### config.mk
export PLATFORM = asap7
export DESIGN_NAME = pipe_stage_buf
export DESIGN_NICKNAME = d
export VERILOG_FILES = /design/src/rtl/pipe_stage_buf.sv
export SDC_FILE = /design/constraint.sdc
export NUM_CORES = 1
export LEC_CHECK = 0
export ABC_AREA = 1
export BUFFER_PORTS_ARGS = -buffer_cell BUFx2_ASAP7_75t_R
export CORE_AREA = 1 1 26 26.2
export CORNER = TC
export DETAILED_ROUTE_END_ITERATION = 10
export DIE_AREA = 0 0 27 27.2
export PLACE_DENSITY_LB_ADDON = 0.12
export SKIP_LAST_GASP = 1
export SYNTH_ARGS = -nofsm -noshare
export SYNTH_HDL_FRONTEND = slang
export SYNTH_SLANG_ARGS = --single-unit
### constraint.sdc
# times in ps, capacitances in fF
create_clock -name clk -period 320 [get_ports clk]
set_clock_uncertainty 15 [all_clocks]
set_input_delay 16 -clock clk [delete_from_list [all_inputs] [get_ports clk]]
set_output_delay 16 -clock clk [all_outputs]
set_load 0.5 [all_outputs]
### src/rtl/pipe_stage_buf.sv
// Generic valid/ready pipeline-stage register with optional 2-entry skid buffer,
// bubble/flush stage controls and a saturating backpressure (hold) cycle counter.
module pipe_stage_buf #(
  parameter int                DATA_W   = 160,
  parameter int                CTRL_W   = 16,
  parameter logic [CTRL_W-1:0] CTRL_NOP = {CTRL_W{1'b0}},
  parameter int                SKID     = 1,
  parameter int                CNT_W    = 16
) (
  input  logic              clk,
  input  logic              rst,
  input  logic              in_valid,
  output logic              in_ready,
  input  logic [DATA_W-1:0] in_data,
  input  logic [CTRL_W-1:0] in_ctrl,
  input  logic              bubble,
  input  logic              flush,
  output logic              out_valid,
  input  logic              out_ready,
  output logic [DATA_W-1:0] out_data,
  output logic [CTRL_W-1:0] out_ctrl,
  output logic [1:0]        occupancy,
  output logic [CNT_W-1:0]  hold_cnt
);

  logic              main_valid;
  logic [DATA_W-1:0] main_data;
  logic [CTRL_W-1:0] main_ctrl;
  logic              skid_valid;
  logic [DATA_W-1:0] skid_data;
  logic [CTRL_W-1:0] skid_ctrl;
  logic              ready_q;

  logic              main_valid_next;
  logic [DATA_W-1:0] main_data_next;
  logic [CTRL_W-1:0] main_ctrl_next;
  logic              skid_valid_next;
  logic [DATA_W-1:0] skid_data_next;
  logic [CTRL_W-1:0] skid_ctrl_next;
  logic              accept;
  logic              drain;

  // In skid mode out_ready only reaches in_ready through ready_q.
  assign in_ready  = ~rst & ~flush & ~bubble &
                     ((SKID != 0) ? ready_q : (~main_valid | out_ready));
  assign accept    = in_valid & in_ready;
  assign drain     = main_valid & out_ready;
  assign out_valid = main_valid;
  assign out_data  = main_data;
  assign out_ctrl  = main_ctrl;
  assign occupancy = {1'b0, main_valid} + {1'b0, skid_valid};

  // Next entry contents; empty entries always hold 0/NOP so outputs need no gating.
  always_comb begin
    main_valid_next = main_valid;
    main_data_next  = main_data;
    main_ctrl_next  = main_ctrl;
    skid_valid_next = skid_valid;
    skid_data_next  = skid_data;
    skid_ctrl_next  = skid_ctrl;
    if (flush) begin
      main_valid_next = 1'b0;
      main_data_next  = {DATA_W{1'b0}};
      main_ctrl_next  = CTRL_NOP;
      skid_valid_next = 1'b0;
      skid_data_next  = {DATA_W{1'b0}};
      skid_ctrl_next  = CTRL_NOP;
    end else if (skid_valid) begin
      if (drain) begin
        main_valid_next = 1'b1;
        main_data_next  = skid_data;
        main_ctrl_next  = skid_ctrl;
        skid_valid_next = 1'b0;
        skid_data_next  = {DATA_W{1'b0}};
        skid_ctrl_next  = CTRL_NOP;
      end else begin
        main_valid_next = main_valid;
        skid_valid_next = skid_valid;
      end
    end else if (drain || !main_valid) begin
      if (accept) begin
        main_valid_next = 1'b1;
        main_data_next  = in_data;
        main_ctrl_next  = in_ctrl;
      end else begin
        main_valid_next = 1'b0;
        main_data_next  = {DATA_W{1'b0}};
        main_ctrl_next  = CTRL_NOP;
      end
    end else if (accept) begin
      // Main is stalled: only reachable in skid mode.
      skid_valid_next = 1'b1;
      skid_data_next  = in_data;
      skid_ctrl_next  = in_ctrl;
    end else begin
      main_valid_next = main_valid;
    end
  end

  // Entry registers, registered ready and saturating hold counter.
  always_ff @(posedge clk) begin
    if (rst) begin
      main_valid <= 1'b0;
      main_data  <= {DATA_W{1'b0}};
      main_ctrl  <= CTRL_NOP;
      skid_valid <= 1'b0;
      skid_data  <= {DATA_W{1'b0}};
      skid_ctrl  <= CTRL_NOP;
      ready_q    <= 1'b1;
      hold_cnt   <= {CNT_W{1'b0}};
    end else begin
      main_valid <= main_valid_next;
      main_data  <= main_data_next;
      main_ctrl  <= main_ctrl_next;
      skid_valid <= skid_valid_next;
      skid_data  <= skid_data_next;
      skid_ctrl  <= skid_ctrl_next;
      ready_q    <= ~skid_valid_next;
      if (main_valid && !out_ready && (hold_cnt != {CNT_W{1'b1}})) begin
        hold_cnt <= hold_cnt + CNT_W'(1);
      end else begin
        hold_cnt <= hold_cnt;
      end
    end
  end

endmodule

# After elaboration in Yosys (flattened, before gate mapping)
# Index checks and enable logic that the tools add are counted.
# classes
bitwise_logic,9
n_reduce_logical,10
n_shift,0
mux,24
n_lt_le_gt_ge,0
n_addsub,2
div,0
eq_ne,3
mul,0
# op_table
operator,count
two-way mux 160 bit,8
two-way mux 16 bit,8
"adder 16 x 1 -> 16 bit, second input constant",1
"!= test 16 bit, second input constant",1
two-way mux 1 bit,8
AND 1 bit,5
inverter 1 bit,4
nonzero test 2 bit,2
AND reduction 3 bit,1
adder 1 x 1 -> 2 bit,1
logical AND 1 bit,2
zero test 1 bit,2
"!= test 2 x 1 -> 1 bit, second input constant",1
"!= test 2 bit, second input constant",1
AND reduction 2 bit,1
OR reduction 2 bit,1
logical OR 1 bit,1
# totals
ram_bits,0
wordCells,56
ff_bits,371
out_inout_bits,196
romBits,0
n_memories,0
inputBits,182
latchBits,0

# Depth between registers and ports, before layout
# logic_depth
depth_word,10
ltp_mapped,9
depth_no_buf,8

# Worst setup path before layout
# No wires, ideal clock.
# synth_timing
path_kind,register to register
start,reg hold_cnt[0]
end,reg hold_cnt[14]
setup_time_ps,20.6
arrival_time_ps,264.5
setup_slack_ps,19.9
path_stages_with_launch,9
synth_period_minus_slack_ps,300.1
t_required_ps,284.4
path_buffers,1
cell_sequence,DFFHQNx1 -> NOR2x2 -> NAND2x1 -> NOR2x1 -> AOI21x1 -> BUFx3 -> NAND2x1 -> AND2x2 -> NOR2x1
# synth_via
elab_chain_cells,2
word_cells_on_any_way,3
cone_classes,add/sub: 1; eq/ne: 1; reduce/logical: 1
# synth_lines
element,line_no,text
from (decl),23,output logic [CNT_W-1:0] hold_cnt
from (signal assigned),110,hold_cnt <= {CNT_W{1'b0}};
from (signal assigned),120,hold_cnt <= hold_cnt + CNT_W'(1);
from (signal assigned),122,hold_cnt <= hold_cnt;
branches (longest 2 deep; another with adder 16 x 1 -> 16 bit),-,
# Parallel ways; which one is timed is not known.
# A chain may end at the register's enable or synchronous reset.

# Worst setup path in the final report
# layout_timing
start,reg skid_valid
end,reg main_data[57] (netlist: out_data[57])
# layout_via
elab_chain_cells,2
word_cells_on_any_way,4
cone_classes,eq/ne: 1; mux: 1; reduce/logical: 2
# layout_lines
element,line_no,text
from (decl),29,logic skid_valid;
from (signal assigned),115,skid_valid <= skid_valid_next;
!= test 2 x 1 -> 1 bit (no source line) or nonzero test 2 bit (tied branches),-,
AND reduction 2 bit (no source line),-,
to (signal assigned),104,main_data <= {DATA_W{1'b0}};
to (signal assigned),113,main_data <= main_data_next;
to (decl),27,logic [DATA_W-1:0] main_data;
# Several ways; a longest one is shown, not always the timed one.

==> results.cfg <==
[synthesis]
synthCells = 2423
yosysUniqueCellTypes = 23
yosys_register_bits = 371
async_flop_share = 0
netlist_top_cells_area = DFFHQNx1 39%, NOR2x1 12%, AND2x2 11%
synth_top_area_share = 0.390
yosysSeqAreaShare = 0.390
ys_warn_count = 1
syn_avg_cell_area_um2 = 0.115
synth_largest_area_cell = DFFHQNx1
syn_nets = 2605
synth_ff_type = DFFHQNx1
syn_area_um2 = 278

[worst_setup_path]
crit_type = reg2reg
worst-path-stages = 6
regToRegStartpoint = skid_valid
worstSetupEndpointType = flip-flop
worstPathRequired_ps = 391
rrSetupSlack_ps = -32
crit_family = simple AND/OR/NAND/NOR gates
slowest_delay_ps = 79
rr_endpoint = out_data[57]
crit_arrival_ps = 423
reg2regPathDepth = 6
path_buf_inv = 2
crit_path_top_delay_cell = DFFHQNx3
path_cells = BUFx3 -> BUFx6f -> AND2x2 -> AO21x1 -> AND3x1 -> OA21x2
start_kind = flip-flop
path_max_fanout = 75

[grt]
grt_usage = 0.111
grt_pass1_wl_um = 10900
grt_overflow = 0
grt_max_degree = 154
grt_pass1_vias = 22156

[power_and_ir_drop]
ir_worst_vdd_v = 0.00470
p_seq_frac = 0.494
clkPwrFrac = 0.393
switching_share = 0.229
design_power_total_mw = 2.79
combPwrFrac = 0.113
p_int_mw = 2.15
switching_power_mw = 0.640
p_leak_nw = 383
p_per_area_mw_per_mm2 = 7560

[cells_and_area]
drive_above_1_share = 0.507
n_fill_cell = 3414
syn_to_final_growth_pct = 33.2
nets = 3608
antenna_cells = 0

[detailed_routing]
vias = 23008
totalWireLength_um = 6900
wl_per_cell_um = 1.90
route.detailed.drc = 0
ant_nets = 0
drtIter0Drc = 330
first_pass_iters = 4
viasPerCell = 6.34

[placed_design]
io_buffers = 377
place_congestion = 0.564
pre_cts_ws_ps = 2.50
dp_hpwl_um = 4450

[hold_path]
hold_end = skid_data[152]
min_path_cells = 7
min_from = in_data[152]
hold_class = in2reg

[clock_tree]
cts_tree = built
cts.sinks = 371
cts_buffers = 22
worstSkewPairLatency_ps = 94
h-tree-depth = 1
cts.reportedPaths.clkPinSlew_ps = 19
clockRootBuffer = BUFx8
clockBufferDepth = 3

[floorplanning]
coreArea_um2 = 626
die_area_um2 = 734
rows = 93
die_w_um = 27
start_util = 0.443
die_y_um = 27.2
io_pins = 378

[sta]
hold_viol = 0
max-slew-margin-rel = -0.167
worst_slew_pin_slew_ps = 373
grt_setup_unrepaired = true
setup_viol = 101
setup_ws_ps = -31.9
fin_crit_ps = 352
max_freq_mhz = 2840
fin_crit_sh = 1.10
report.final.slew_viol_count = 73
whs_ps = 1.15

[status]
status = finished, violations left
violations = slew limit, setup timing

[run]
drv_cap = 0
==> tightest hold or removal path: cells and delay by family <==
family                 cells  cell delay [ps]
buffers and inverters      4               68
and+or+nand+nor            3               39
==> timing repair <==
| action | in CTS | in global routing |
|---|---|---|
| cloned | 0 | 1 |
| setup endpoints to repair | 1 | 92 |
| setup buffers | 3 | 1 |
| pin swaps | 0 | 6 |
| gates resized for setup | 0 | 10 |
| hold buffers | 585 | 119 |
| hold endpoints to repair | 371 | 93 |
==> through the flow <==
stage	setup TNS (ps)	std cells	util	instance area (um2)
after CTS	0	3506	0.575	360
after global placement	0	2879	0.491	307
after global routing	-2537	3627	0.590	370
after floorplan	0	2423	-	278
final	-1903	3627	0.590	370
after detailed placement	0	2879	0.491	307
==> state kept, by name (all words and copies together), names as in the netlist <==
name and count:
hold_cnt 16, out_ctrl 16, out_data 160, out_valid 1
ready_q 1, skid_ctrl 16, skid_data 160, skid_valid 1
==> Yosys cell counts, drive strengths merged, types with 2 or more instances <==
library cell and n:
AND4 2, BUF 176, OA21 178, OAI21 181
AOI21 14, INV 380, AND2 362, AND3 178
AO21 186, NOR2 378, NAND2 12, DFFHQN 371
==> logic make-up after synthesis <==
group	synth area share
DFF	0.390
xor gates and xnor gates	0.000578
and+or+nand+nor	0.296
AOI/OAI and AO/OA	0.206
buffers and inverters	0.107
==> area by class of cell <==
class,instances,area (um2),share of cell area
Multi-Input combinational cell,1496,140,0.379
Sequential cell,371,108,0.293
Timing Repair Buffer,1154,89.3,0.242
Inverter,380,16.8,0.0456
Clock buffer,35,8.97,0.0243
Tap cell,186,5.42,0.0147
Clock inverter,4,0.846,0.00229
Timing Repair inverter,1,0.0875,0.000237
==> metal layers <==
metal	routed length, um	GRT usage
M2	2670	0.251
M7	0	0
M6	2	0
M4	615	0.0276
M5	219	0.0199
M3	3390	0.237
==> worst max-delay path by stage <==
stage / from / to / slack, ps
after floorplan: hold_cnt[0] / hold_cnt[14] / 20
after global placement: skid_valid / skid_data[77] / 10
after detailed placement: skid_valid / skid_data[81] / 3
after CTS: skid_valid / occupancy[0] / 4
after global routing: skid_valid / skid_data[38] / -39
final: skid_valid / out_data[57] / -32
==> power by group through the flow <==
stage,registers [mW],logic (mW),clock network (mW)
floorplan,1.43,0.144,0
finish,1.38,0.317,1.10
global route,1.38,0.331,1.15
global placement,1.43,0.205,0
detailed placement,1.43,0.204,0
CTS,1.38,0.294,1.11
==> placed cells by master (no fill, tap or decap) <==
cell type	n
AND2x2	356
AND2x4	6
AND3x1	178
AND4x1	2
AO21x1	184
AO21x2	2
AOI21x1	14
BUFx10	9
BUFx12f	1
BUFx16f	20
BUFx2	1082
BUFx24	5
BUFx3	29
BUFx4f	6
BUFx6f	34
BUFx8	3
CKINVDCx5p33	1
CKINVDCx6p67	1
DFFHQNx1	370
DFFHQNx3	1
INVx1	377
INVx3	1
INVx4	1
INVx5	3
INVx8	1
NAND2x1	11
NAND2x2	1
NAND3x1	1
NOR2x1	377
NOR2x2	1
NOR3x1	1
OA21x2	178
OAI21x1	181
OR2x2	1
OR3x1	1
XOR2x2	1
(Power assumes the default switching activity.)
